$ cat src/rtl/pwm_pkg.sv
// Shared constants, FSM state type and duty clamp helper for the PWM duty sequencer.
package pwm_pkg;

  localparam int DUTY_W       = 4;
  localparam int DUTY_MIN_DEF = 1;
  localparam int DUTY_MAX_DEF = 9;
  localparam logic [DUTY_W-1:0] DUTY_RESET = 4'd5;

  typedef enum logic {
    IDLE = 1'b0,
    RAMP = 1'b1
  } state_e;

  function automatic logic [DUTY_W-1:0] clamp_duty(
    input logic [DUTY_W-1:0] d,
    input logic [DUTY_W-1:0] lo,
    input logic [DUTY_W-1:0] hi
  );
    logic [DUTY_W-1:0] r;
    if (d < lo) begin
      r = lo;
    end else if (d > hi) begin
      r = hi;
    end else begin
      r = d;
    end
    return r;
  endfunction

endpackage

$ cat src/rtl/pwm_duty_sequencer_core.sv
// PWM period counter with registered compare output and registered end-of-period flag.
module pwm_core
  import pwm_pkg::*;
#(
  parameter int PERIOD = 10
) (
  input  logic              clk,
  input  logic              rst_n,
  input  logic [DUTY_W-1:0] duty,
  output logic              pwm_out,
  output logic              period_end
);

  localparam logic [3:0] CNT_LAST = 4'(PERIOD - 1);

  logic [3:0] cnt_q, cnt_d;
  logic       pwm_q, pwm_d;
  logic       pe_q, pe_d;

  // Next counter value; the end flag is precomputed so it lines up with cnt_q == CNT_LAST.
  always_comb begin
    if (cnt_q == CNT_LAST) begin
      cnt_d = 4'd0;
    end else begin
      cnt_d = cnt_q + 4'd1;
    end
    pe_d  = (cnt_d == CNT_LAST);
    pwm_d = (cnt_q < duty);
  end

  // Counter, waveform and period-end registers.
  always_ff @(posedge clk) begin
    if (!rst_n) begin
      cnt_q <= 4'd0;
      pwm_q <= 1'b0;
      pe_q  <= 1'b0;
    end else begin
      cnt_q <= cnt_d;
      pwm_q <= pwm_d;
      pe_q  <= pe_d;
    end
  end

  assign pwm_out    = pwm_q;
  assign period_end = pe_q;

endmodule

$ cat src/rtl/pwm_duty_sequencer.sv
// Two-requester duty target arbiter that ramps the applied PWM duty one count per step interval.
module pwm_duty_sequencer
  import pwm_pkg::*;
#(
  parameter int PERIOD       = 10,
  parameter int STEP_PERIODS = 4,
  parameter int DUTY_MIN     = DUTY_MIN_DEF,
  parameter int DUTY_MAX     = DUTY_MAX_DEF
) (
  input  logic              clk,
  input  logic              rst_n,
  input  logic              a_valid,
  input  logic [DUTY_W-1:0] a_duty,
  output logic              a_ready,
  input  logic              b_valid,
  input  logic [DUTY_W-1:0] b_duty,
  output logic              b_ready,
  output logic [DUTY_W-1:0] duty_cur,
  output logic [DUTY_W-1:0] target,
  output logic              busy,
  output logic              period_end,
  output logic              pwm_out
);

  localparam int STEP_W = (STEP_PERIODS > 1) ? $clog2(STEP_PERIODS) : 1;
  localparam logic [STEP_W-1:0] STEP_LAST = STEP_W'(STEP_PERIODS - 1);
  localparam logic [DUTY_W-1:0] DMIN_C = DUTY_W'(DUTY_MIN);
  localparam logic [DUTY_W-1:0] DMAX_C = DUTY_W'(DUTY_MAX);

  state_e              state_q, state_d;
  logic [DUTY_W-1:0]   duty_q, duty_d;
  logic [DUTY_W-1:0]   target_q, target_d;
  logic [STEP_W-1:0]   step_q, step_d;
  logic                last_b_q, last_b_d;

  logic                grant_a_s, grant_b_s;
  logic [DUTY_W-1:0]   req_s, req_clamped_s, duty_step_s;
  logic                period_end_s;

  // Round-robin: on a tie the requester that was not granted last wins.
  assign grant_a_s = (state_q == IDLE) && a_valid && (!b_valid || last_b_q);
  assign grant_b_s = (state_q == IDLE) && b_valid && (!a_valid || !last_b_q);
  assign req_s         = grant_b_s ? b_duty : a_duty;
  assign req_clamped_s = clamp_duty(req_s, DMIN_C, DMAX_C);
  assign duty_step_s   = (target_q > duty_q) ? (duty_q + 4'd1) : (duty_q - 4'd1);

  // FSM next-state: accept in IDLE, step duty only on the step-interval period end in RAMP.
  always_comb begin
    state_d  = state_q;
    duty_d   = duty_q;
    target_d = target_q;
    step_d   = step_q;
    last_b_d = last_b_q;
    case (state_q)
      IDLE: begin
        if (grant_a_s || grant_b_s) begin
          target_d = req_clamped_s;
          last_b_d = grant_b_s;
          step_d   = '0;
          if (req_clamped_s != duty_q) begin
            state_d = RAMP;
          end else begin
            state_d = IDLE;
          end
        end else begin
          state_d = IDLE;
        end
      end
      RAMP: begin
        if (period_end_s) begin
          if (step_q == STEP_LAST) begin
            step_d = '0;
            duty_d = duty_step_s;
            if (duty_step_s == target_q) begin
              state_d = IDLE;
            end else begin
              state_d = RAMP;
            end
          end else begin
            step_d = step_q + STEP_W'(1);
          end
        end else begin
          step_d = step_q;
        end
      end
      default: begin
        state_d = IDLE;
        step_d  = '0;
      end
    endcase
  end

  // Sequencer state registers.
  always_ff @(posedge clk) begin
    if (!rst_n) begin
      state_q  <= IDLE;
      duty_q   <= DUTY_RESET;
      target_q <= DUTY_RESET;
      step_q   <= '0;
      last_b_q <= 1'b1;
    end else begin
      state_q  <= state_d;
      duty_q   <= duty_d;
      target_q <= target_d;
      step_q   <= step_d;
      last_b_q <= last_b_d;
    end
  end

  pwm_core #(
    .PERIOD(PERIOD)
  ) u_core (
    .clk       (clk),
    .rst_n     (rst_n),
    .duty      (duty_q),
    .pwm_out   (pwm_out),
    .period_end(period_end_s)
  );

  assign a_ready    = grant_a_s;
  assign b_ready    = grant_b_s;
  assign duty_cur   = duty_q;
  assign target     = target_q;
  assign busy       = (state_q == RAMP);
  assign period_end = period_end_s;

endmodule
$ cat config.mk
export PLATFORM = ihp-sg13g2
export DESIGN_NAME = pwm_duty_sequencer
export DESIGN_NICKNAME = d
export VERILOG_FILES = /design/src/rtl/pwm_pkg.sv /design/src/rtl/pwm_duty_sequencer_core.sv /design/src/rtl/pwm_duty_sequencer.sv
export SDC_FILE = /design/constraint.sdc
export NUM_CORES = 1
export LEC_CHECK = 0
export ABC_AREA = 1
export BUFFER_PORTS_ARGS = -buffer_cell sg13g2_buf_4
export CAP_MARGIN = 30
export CORE_AREA = 18 18 82 85
export DETAILED_ROUTE_END_ITERATION = 7
export DIE_AREA = 0 0 100 103
export PLACE_DENSITY = 0.89
export SLEW_MARGIN = 0
export SYNTH_ARGS = -nofsm -noshare
export SYNTH_HDL_FRONTEND = slang
export SYNTH_HIERARCHICAL = 1
export SYNTH_SLANG_ARGS = --single-unit
$ cat constraint.sdc
create_clock -name clk -period 1.7 [get_ports clk]
set_clock_uncertainty 0.05 [all_clocks]
set_input_delay 0.085 -clock clk [delete_from_list [all_inputs] [get_ports clk]]
set_output_delay 0.085 -clock clk [all_outputs]
set_load 0.05 [all_outputs]
==> Word level (Yosys, flattened, before mapping) <==
Cells that the tools add are included.
{ "word_totals": {"regBits": 18, "out_inout_bits": 13} }
{ "op_classes": {"bitwise_logic": 1, "mux": 15, "n_reduce_logical": 13, "addsub": 4, "n_lt_le_gt_ge": 4, "eq_ne": 7} }
{ "op_table": {"columns": ["op", "count"], "rows": [
  ["$mux 4", 5],
  ["$add 4x1->4 const B", 2],
  ["$eq 4x4->1 const B", 2],
  ["$mux 2", 3],
  ["$mux 1", 5],
  ["$eq 4x4->1", 1],
  ["$gt 4x4->1", 1],
  ["$gt 4x4->1 const B", 1],
  ["$logic_and 1x1->1", 4],
  ["$lt 4x1->1 const B", 1],
  ["$lt 4x4->1", 1],
  ["$ne 2x1->1 const B", 2],
  ["$ne 4x4->1", 1],
  ["$pmux 2 s2", 1],
  ["$reduce_and 2->1", 2],
  ["$sub 4x1->4 const B", 1],
  ["$logic_not 1->1", 3],
  ["$logic_or 1x1->1", 3],
  ["$reduce_and 3->1", 1],
  ["$add 2x1->2 const B", 1],
  ["$eq 2x2->1 const B", 1],
  ["$pmux 1 s2", 1],
  ["$not 1->1", 1]
]} }

==> Depth between registers and ports, before layout <==
Gate-level depths: netlist of run 1.
{ "depth": {"ltp_word": 11, "ltp_mapped": 16} }

==> Cells and area by module <==
Netlist of run 1, hierarchy kept.
{ "by_module_without_submodules": {"columns": ["module", "instances", "area_per_inst_um2", "cells_per_inst", "seq_area_each_um2"], "rows": [
  ["pwm_duty_sequencer", 1, 1616.6, 130, 587.9],
  ["pwm_core", 1, 567.9, 38, 293.9]
]} }

==> Worst setup path before layout of run 1 <==
No wires, ideal clock.
{ "synth_timing": {"kind": "register to register", "start": "reg state_q (netlist: busy)", "end": "reg step_q[1]", "path_slack_ps": 204, "stages_incl_launch_ff": 10, "arrival_time_ps": 1316, "required_ps": 1520, "period_less_slack_ps": 1496, "path_cell_list": "dfrbpq_1 -> inv_4 -> nand2_1 -> a21oi_1 -> nor2_1 -> inv_1 -> nor2_1 -> inv_1 -> a21oi_1 -> nor3_1"} }
{ "synth_via": {"elab_chain_cells": 6, "elab_cells_between_ends": 10, "classes_between": "2 x eq/ne; 1 x mux; 1 x bitwise; 6 x reduce/logical"} }
{ "synth_rtl": {"columns": ["element", "line_no", "source"], "rows": [
  ["start, declared", "pwm_duty_sequencer.sv:30", "state_e state_q, state_d;"],
  ["start signal, assigned", "pwm_duty_sequencer.sv:102", "state_q <= state_d;"],
  ["$not 1->1 (no line)", null, null],
  ["$logic_and 1x1->1 (2 in a row)", "pwm_duty_sequencer.sv:41", "assign grant_a_s = (state_q == IDLE) && a_valid && (!b_valid || last_b_q);"],
  ["via a_ready", "pwm_duty_sequencer.sv:14", "output logic a_ready,"],
  ["$logic_or 1x1->1", "pwm_duty_sequencer.sv:56", "if (grant_a_s || grant_b_s) begin"],
  ["$ne 2x1->1 (no line)", null, null],
  ["$reduce_and 2->1 (no line)", null, null],
  ["end signal, assigned", "pwm_duty_sequencer.sv:105", "step_q <= step_d;"],
  ["end, declared", "pwm_duty_sequencer.sv:33", "logic [STEP_W-1:0] step_q, step_d;"]
]} }
The timed path passes the listed nets, and every way through them passes these cells.
A chain may end at the register's enable or synchronous reset.

==> Final worst setup path of run 1 <==
{ "layout_timing": {"start": "reg state_q (netlist: busy)", "end": "reg state_q (netlist: busy)"} }
{ "layout_via": {"elab_chain_cells": 11, "elab_cells_between_ends": 15, "classes_between": "2 x order compare; 1 x eq/ne; 6 x mux; 1 x bitwise; 5 x reduce/logical"} }
{ "layout_rtl": {"columns": ["element", "line_no", "source"], "rows": [
  ["$not 1->1 (no line)", null, null],
  ["$logic_and 1x1->1 (2 in a row)", "pwm_duty_sequencer.sv:42", "assign grant_b_s = (state_q == IDLE) && b_valid && (!a_valid || !last_b_q);"],
  ["$mux 4", "pwm_duty_sequencer.sv:43", "assign req_s = grant_b_s ? b_duty : a_duty;"],
  ["$gt 4x4->1", "pwm_pkg.sv:22", "end else if (d > hi) begin"],
  ["$mux 4", "pwm_pkg.sv:22", null],
  ["$mux 4", "pwm_pkg.sv:20", "if (d < lo) begin"],
  ["$ne 4x4->1", "pwm_duty_sequencer.sv:60", "if (req_clamped_s != duty_q) begin"],
  ["$mux 1", "pwm_duty_sequencer.sv:60", null],
  ["$mux 1", "pwm_duty_sequencer.sv:56", null],
  ["$pmux 1 s2 (*)", "pwm_duty_sequencer.sv:54", "case (state_q)"]
]} }
Mark *: on every way between the ends. The rest lies on a longest branch, timed or not.

==> flow_metrics.tcl, run 1 <==
set metrics [dict create \
    fp.coreArea_um2 4070 \
    maxSlewHeadroom_pct 87.8 \
    fin_crit_sh_pct 85.4 \
    htree_levels 2 \
    cp-end-kind "register" \
    yosys-top-cells-area "dfrbpq_1 (40%), nand2_1 (11%), a21oi_1 (8.7%)" \
    timing.fmax_ghz 0.689 \
    rsz0062_at_grt "false" \
    final_area_um2 2760 \
    synthToLayoutAreaGrowth_pct 26.2 \
    synth_cell_types 24 \
    pwr-share-clk_pct 15.5 \
    firstDrtPassIters 4 \
    critPathArrivalTime_ns 1.48 \
    grt_start_max_net_pins 9 \
    fillCellCount 219 \
    die_y_um 103 \
    clockRootBuffer "buf_2" \
    maxCapViolCount 0 \
    multiInputGateArea_um2 1130 \
    remaining_drc_errors 0 \
    routabilityCongestion 0.561 \
    worstSetupPathType "reg -> reg" \
    p_leak_uw 0.0947 \
    nets 234 \
    start_util_pct 53.7 \
    pre_cts_slack_ns 0.266 \
    p_int_uw 736 \
    start_kind "register" \
    p_sw_uw 250 \
    clkSinkCount 18 \
    avgSynthCellArea_um2 13.0 \
    routedWlPerCell_um 19.7 \
    cts_tree "done" \
    cts_buffers 5 \
    dp_hpwl_mm 3.62 \
    finalCriticalPeriod_ns 1.45 \
    status "completed" \
    gr-total-overflow 0 \
    postCtsSetupBuffers 0 \
    final_max_slew_viol_count 0 \
    cellPowerDensity_nw_per_um2 358 \
    num_vias 1243 \
    yosysSeqAreaShare_pct 40.4 \
    switching_share_pct 25.4 \
    diodes 0 \
    port_buffers 24 \
    p_seq_share_pct 61.1 \
    drive_gt1_share_pct 19.8 \
    max_slew.worst_pin.slew_ns 0.306 \
    ys_warn_count 4 \
    finalSetupTns_ns 0 \
    clkLatencyLatePin_ns 0.19 \
    cp.required_ns 1.72 \
    dpl-instance-area_um2 2690 \
    n_tap_cell 0 \
    vdd_drop_max_uv 3620 \
    viasPerCell 5.60 \
    drt-total-wl_mm 4.38 \
    clk_pin_slew_ns 0.06 \
    antenna_left 0 \
    cts_buffer_depth 2 \
    finalSetupViolCount 0 \
    seqCellArea_um2 882 \
    grt_pass1_vias 1201 \
    final-hold-violation-count 0 \
    dieWidth_um 100 \
    crit_fanout 8 \
    holdCritPathClass "in -> reg" \
    row_count 17 \
    synth_area_um2 2180 \
    grt_pass1_wl_mm 7.36 \
    die-area_um2 10300 \
    drtIter0Drc 119 \
    antenna_found_initial 0 \
    netlist_instances 168 \
    grt_use_total_pct 6.52 \
    num_io_pins 25 \
    p_comb_share_pct 23.3 \
    finalWorstSetupSlack_ns 0.248 \
    synth_top_area_share_pct 40.4 \
    yosys.area.top_type "dfrbpq_1" \
    drv_fanout 0 \
    synth-seq-cells 18 \
]
-- logic make-up after synthesis --
logic type             count (synthesis)  synth area share, %
buffers and inverters                 23                 7.31
XOR/XNOR                               7                 4.65
other                                  2                0.664
AND/OR/NAND/NOR                       78                 29.7
flip-flops                            18                 40.4
AO/OA/AOI/OAI                         40                 17.3
-- cell usage after synthesis --
cell type   n
tiehi       2
buf_4       1
dfrbpq_1   18
o21ai_1    15
xnor2_1     2
nor3_1      1
nor2_1     14
nor2b_1     2
nand2_2     7
inv_4       4
nor2_2      1
inv_2       2
nor4_1      1
nand2b_1    7
a221oi_1    1
nand2_1    32
a22oi_1     2
xor2_1      5
nand4_1     1
nand3_1    10
a21oi_1    21
and3_1      2
a21oi_2     1
inv_1      16
-- cells in the final DEF (no fill, tap or decap) --
cell	n
inv_4	4
a221oi_1	1
nor2_1	14
xnor2_1	2
xor2_1	5
nor3_1	1
a21oi_2	1
a22oi_1	2
inv_1	18
o21ai_1	15
nor2_2	1
nor4_1	1
and3_1	2
nand4_1	1
dfrbpq_1	18
buf_1	7
buf_2	5
tiehi	18
nand2b_1	7
dlygate4sd3_1	1
nor2b_1	2
nand2_2	7
a21oi_1	21
buf_4	24
nand2_1	32
nand3_1	10
inv_2	2
-- stage by stage --
stage / std cells / utilization, % / power [uW] / hold WS (ns)
after CTS: 222 / 67.7 / 994 / 0.115
after global placement: 214 / 66.0 / 828 / 0.198
final: 222 / 67.7 / 987 / 0.129
after floorplan: 184 / - / 768 / 0.122
after global routing: 222 / 67.7 / 1040 / 0.117
after detailed placement: 214 / 66.0 / 838 / 0.198
-- path summary, 6_finish.rpt --
path | cells after the start | slack [ns] | end | start
max | 11 | 0.25 | busy$_SDFF_PN0_ | busy$_SDFF_PN0_
min | 4 | 0.13 | last_b_q$_SDFFE_PN1P_ | a_valid
max reg2reg | 11 | 0.25 | busy$_SDFF_PN0_ | busy$_SDFF_PN0_
min reg2reg | 2 | 0.26 | step_q[1]$_SDFFE_PN0P_ | step_q[1]$_SDFFE_PN0P_
-- power groups by stage --
stage,clock (uW),combinational (uW),sequential [uW]
after floorplan,0,133,634
after global placement,0,217,611
after detailed placement,0,227,612
after CTS,161,229,603
after global routing,180,254,605
final,153,230,603
-- critical path: stages (launching register included) --
cell and delay [ns]:
dfrbpq_1 0.26, inv_4 0.04, nand3_1 0.05, buf_1 0.16, nand2b_1 0.09, o21ai_1 0.14, nand2_2 0.12, xnor2_1 0.11
a221oi_1 0.10, nand4_1 0.11, nand2_1 0.05, a21oi_1 0.06
-- area by class of cell --
cell class,count,area share [%]
multi-input cells,125,40.9
repair buffers,32,15.1
tie cells,18,4.74
flip-flops and latches,18,32.0
clock inverters,2,0.395
inverters,22,5.26
clock buffers,5,1.64
-- timing repair --
action | 4_1_cts | 5_1_grt
hold endpoints to repair | 1 | 0
hold buffers | 1 | 0
gates resized for setup | 0 | 0
-- flip-flops by register name, indices dropped and copies added (netlist names) --
name and flops:
last_b_q 1, u_core/pwm_out 1, u_core/period_end 1, step_q 2, target 4, duty_cur 4, u_core/cnt_q 4, busy 1
-- routing by layer --
| metal | routed length [um] | track usage [%] |
|---|---|---|
| Metal3 | 1790 | 9.43 |
| Metal2 | 2400 | 17.4 |
| Metal4 | 181 | 0 |
| Metal5 | 0 | 0 |
No activity file was read; power rests on OpenSTA's default activity.
==> run 2: changes to the inputs <==
Settings changed: GPL_TIMING_DRIVEN set to 0.
==> run 2 against run 1 <==
- combinational power is essentially flat
- total power grew 1.2%
- via count shrank 1.0%
- clock-buffer cell count is the same
- sequential share of layout area shrank 0.084 points
- wire length grew 1.5%
- critical endpoint unchanged
- largest power group unchanged
- highest routed layer is now Metal5
==> flow_metrics.tcl, run 2 (synthesis gave the netlist of run 1 again) <==
set metrics [dict create \
    start_kind "register" \
    critPathArrivalTime_ns 1.58 \
    holdCritPathClass "in -> reg" \
    max_slew.worst_pin.slew_ns 0.313 \
    antenna_left 0 \
    maxSlewHeadroom_pct 87.5 \
    p_seq_share_pct 60.5 \
    cp.required_ns 1.74 \
    nets 234 \
    firstDrtPassIters 4 \
    crit_fanout 8 \
    maxCapViolCount 0 \
    cts.repair.resized 0 \
    fp.coreArea_um2 4070 \
    num_vias 1230 \
    layout_common_cells "nand2_1 (32), buf_4 (25), a21oi_1 (21)" \
    die-area_um2 10300 \
    clkLatencyLatePin_ns 0.20 \
    cp-end-kind "register" \
    drt-total-wl_mm 4.44 \
    rsz0062_at_grt "false" \
    cellPowerDensity_nw_per_um2 361 \
    drv_fanout 0 \
    dp_hpwl_mm 3.61 \
    n_tap_cell 0 \
    metal4_length_um 275 \
    htree_levels 2 \
    cts_buffer_depth 2 \
    worstSetupPathType "reg -> reg" \
    cts_tree "done" \
    drtIter0Drc 142 \
    grt_pass1_vias 1195 \
    switching_share_pct 25.9 \
    grt_use_total_pct 6.50 \
    routedWlPerCell_um 20.0 \
    clk_pin_slew_ns 0.06 \
    drive_gt1_share_pct 20.3 \
    timing.fmax_ghz 0.650 \
    clockRootBuffer "buf_2" \
    num_io_pins 25 \
    p_int_uw 739 \
    diodes 0 \
    antenna_found_initial 0 \
    layout_commonest_cell "nand2_1" \
    finalCriticalPeriod_ns 1.54 \
    routabilityCongestion 0.558 \
    drt-metal2-wl_mm 2.48 \
    p_comb_share_pct 23.3 \
    p_leak_uw 0.0972 \
    gr-total-overflow 0 \
    start_util_pct 53.7 \
    viasPerCell 5.54 \
    clkSinkCount 18 \
    dieWidth_um 100 \
    fin_crit_sh_pct 90.5 \
    die_y_um 103 \
    row_count 17 \
    vdd_drop_max_uv 7470 \
    synthToLayoutAreaGrowth_pct 26.6 \
    finalSetupTns_ns 0 \
    pwr-share-clk_pct 16.2 \
    finalPower_uw 998 \
    remaining_drc_errors 0 \
    grt_pass1_wl_mm 7.18 \
    final-hold-violation-count 0 \
    finalSetupViolCount 0 \
    p_sw_uw 259 \
    route.metal3.wl_mm 1.68 \
    port_buffers 24 \
    cts_buffers 5 \
    status "completed" \
    grt_start_max_net_pins 9 \
    final_max_slew_viol_count 0 \
]
==> run 2: final cells by class <==
class,count,area (um2)
Clock inverter,2,10.9
Multi-Input combinational cell,125,1130
Sequential cell,18,882
Tie cell,18,131
Inverter,22,145
Timing Repair Buffer,31,408
Fill cell,209,1310
Clock buffer,5,45.4
Buffer,1,14.5
==> run 2: worst max-delay path: stages (launching register included) <==
cell and delay [ns]:
dfrbpq_1 0.24, inv_4 0.04, nand3_1 0.08, buf_4 0.09
buf_1 0.13, o21ai_1 0.24, inv_2 0.08, nand2_1 0.06
nand2_2 0.06, o21ai_1 0.11, nand4_1 0.13, nand2_1 0.06
a21oi_1 0.06
==> run 2: path summary, 6_finish.rpt <==
| kind | from | end | slack, ns | depth (start not counted) |
|---|---|---|---|---|
| worst min-delay path | a_valid | last_b_q$_SDFFE_PN1P_ | 0.11 | 4 |
| worst min register to register | u_core/cnt_q[2]$_SDFF_PN0_ | u_core/period_end$_SDFF_PN0_ | 0.27 | 1 |
| worst max register to register | busy$_SDFF_PN0_ | busy$_SDFF_PN0_ | 0.16 | 12 |
| worst max-delay path | busy$_SDFF_PN0_ | busy$_SDFF_PN0_ | 0.16 | 12 |
==> run 2: per-layer routing <==
layer / vias up / GRT usage, % / part of all wire (%)
Metal1: 655 / - / -
Metal5: - / 0 / 0.16
Metal4: 2 / 0.461 / 6.2
Metal3: 43 / 8.99 / 38
Metal2: 530 / 17.4 / 56
==> run 2: power groups by stage <==
stage	Combinational [uW]	Sequential, uW	Clock, uW
detailed placement	227	613	0
CTS	228	604	165
global placement	216	611	0
floorplan	133	634	0
finish	233	604	162
global route	255	605	184
==> run 2: per-stage QoR <==
| stage | setup slack (ns) | hold slack [ns] | utilization [%] | area [um2] | instances |
|---|---|---|---|---|---|
| floorplan | 0.204 | 0.122 | - | 2300 | 184 |
| global placement | 0.281 | 0.228 | 65.1 | 2650 | 208 |
| detailed placement | 0.126 | 0.204 | 65.6 | 2670 | 211 |
| CTS | 0.105 | 0.108 | 67.4 | 2740 | 219 |
| global route | 0.00192 | 0.0997 | 67.9 | 2770 | 222 |
| finish | 0.162 | 0.109 | 67.9 | 2770 | 222 |
==> run 2: repair_timing <==
action / 4_1_cts / 5_1_grt
setup endpoints to repair: 0 / 1
hold buffers: 1 / 0
setup buffers: 0 / 3
endpoints found under the hold margin: 1 / 0
==> run 3: changes to the inputs <==
Settings changed: PLACE_DENSITY 0.89 to 0.77.
==> run 3 against run 2 <==
- sequential share of layout area grew 0.063 points
- flip-flop and latch count is the same
- largest power group unchanged
- non-clock buffer count shrank 1
- largest cell class unchanged
- via count shrank 3.6%
- clock power is essentially flat
- highest routed layer is now Metal4
- setup slack lost 0.056 ns
- utilization shrank 0.13 points
- critical path type unchanged
- hold slack lost 0.021 ns
==> flow_metrics.tcl, run 3 (synthesis gave the netlist of run 1 again) <==
set metrics [dict create \
    dpl-instance-area_um2 2670 \
    clk_pin_slew_ns 0.06 \
    final_max_slew_viol_count 0 \
    maxSlewHeadroom_pct 87.0 \
    n_tap_cell 0 \
    place_inst 211 \
    finalSetupTns_ns 0 \
    cts_tree "done" \
    critical-path-top-delay-family "compound AO/OA/AOI/OAI gates" \
    htree_levels 2 \
    clockRootBuffer "buf_2" \
    antenna_left 0 \
    dieWidth_um 100 \
    cts_buffer_depth 2 \
    antenna_found_initial 0 \
    final-hold-violation-count 0 \
    drive_gt1_share_pct 20.8 \
    grt_start_max_net_pins 9 \
    metal4_length_um 138 \
    layout_commonest_cell "nand2_1" \
    finalSetupViolCount 0 \
    port_buffers 24 \
    grt_pass1_vias 1199 \
    grt_util_metal4_pct 0.507 \
    fp.coreArea_um2 4070 \
    num_io_pins 25 \
    num_vias 1186 \
    final_area_um2 2760 \
    layout_common_cells "nand2_1 (32), buf_4 (25), a21oi_1 (21)" \
    max_slew.worst_pin.slew_ns 0.327 \
    clkSinkCount 18 \
    viasPerCell 5.37 \
    multiInputGateArea_um2 1130 \
    hold_depth 4 \
    use_metal2_pct 16.2 \
    start_kind "register" \
    fin_crit_sh_pct 93.7 \
    stdcell_count 221 \
    maxCapViolCount 0 \
    synthToLayoutAreaGrowth_pct 26.3 \
    grt_use_total_pct 6.48 \
    slowest_delay_ns 0.27 \
    cts_buffers 5 \
    nets 233 \
    rr_worst_depth 11 \
    dp_hpwl_mm 3.48 \
    start_util_pct 53.7 \
    route.metal3.wl_mm 1.77 \
    firstDrtPassIters 4 \
    drt-total-wl_mm 4.33 \
    finalCriticalPeriod_ns 1.59 \
    routedWlPerCell_um 19.6 \
    diodes 0 \
    crit_path_cell_trace "inv_4 > nand3_1 > buf_4 > buf_1 > o21ai_1 > nand2_2 > xnor2_1 > a221oi_1 > nand4_1 > nand2_1 > a21oi_1" \
    cellPowerDensity_nw_per_um2 361 \
    die-area_um2 10300 \
    routabilityCongestion 0.549 \
    grtUsagemetal3_pct 9.87 \
    die_y_um 103 \
    slowest_stage "o21ai_1" \
    fillCellCount 204 \
    cp_num_cells 11 \
    grt-busiest-layer "Metal2" \
    drv_fanout 0 \
    crit_buf_inv 3 \
    drtIter0Drc 70 \
    cp-end-kind "register" \
    holdCritPathClass "in -> reg" \
    cp.required_ns 1.73 \
    critPathArrivalTime_ns 1.63 \
    crit_fanout 8 \
    worstSetupPathType "reg -> reg" \
    p_leak_uw 0.0996 \
    seqCellArea_um2 882 \
    gr-total-overflow 0 \
    row_count 17 \
    grt_pass1_wl_mm 7.19 \
    timing.fmax_ghz 0.628 \
    drt-metal2-wl_mm 2.43 \
    status "completed" \
    vdd_drop_max_uv 7930 \
    clkLatencyLatePin_ns 0.20 \
    remaining_drc_errors 0 \
]
[run 3: cell count changes in the layout (fill, tap and decap cells not counted)]
cell,delta
buf_2,+1
buf_1,-2
[run 3: worst paths after layout]
kind / from / endpoint / slack (ns)
setup / recovery: busy$_SDFF_PN0_ / busy$_SDFF_PN0_ / 0.11
hold / removal: a_valid / last_b_q$_SDFFE_PN1P_ / 0.09
setup reg to reg: busy$_SDFF_PN0_ / busy$_SDFF_PN0_ / 0.11
hold reg to reg: u_core/cnt_q[0]$_SDFF_PN0_ / u_core/cnt_q[0]$_SDFF_PN0_ / 0.26
[run 3: worst reg2reg max path: cells and delay by family (launching register included)]
family / cells / stage delay (ns)
AOI/OAI and AO/OA: 3 / 0.44
DFF: 1 / 0.25
and+or+nand+nor: 4 / 0.38
buffers and inverters: 3 / 0.26
xor gates and xnor gates: 1 / 0.11
[run 3: repair_timing]
action,CTS,global route
setup buffers,0,2
endpoints found under the hold margin,1,0
hold buffers,1,0
gates resized for setup,0,1
endpoints found under the setup margin,0,1
[run 3: cell type report]
type | instances | share of cell area, %
Clock buffer | 5 | 1.64
Sequential cell | 18 | 32.0
Inverter | 22 | 5.26
Buffer | 1 | 0.526
Timing Repair Buffer | 30 | 14.6
Multi-Input combinational cell | 125 | 40.9
Tie cell | 18 | 4.73
Clock inverter | 2 | 0.394
[run 3: power breakdown]
part           internal [uW]  switching, uW  total (uW)
registers                584           19.4         604
clock network           62.1            101         163
logic                   92.3            138         230
[run 3: metrics by stage]
step / util, % / worst slack (ns) / hold slack, ns / total power (uW)
3_5_place_dp: 65.6 / 0.119 / 0.207 / 838
3_3_place_gp: 65.1 / 0.258 / 0.233 / 829
4_1_cts: 67.4 / 0.0992 / 0.0759 / 999
5_1_grt: 67.8 / -0.00187 / 0.0657 / 1050
6_report: 67.8 / 0.106 / 0.0887 / 997
2_1_floorplan: - / 0.204 / 0.122 / 768
[run 3: layer usage]
metal   vias up  share of wire (%)
Metal1      648                  -
Metal5        -                  0
Metal2      512                 56
Metal4        0                3.2
Metal3       26                 41
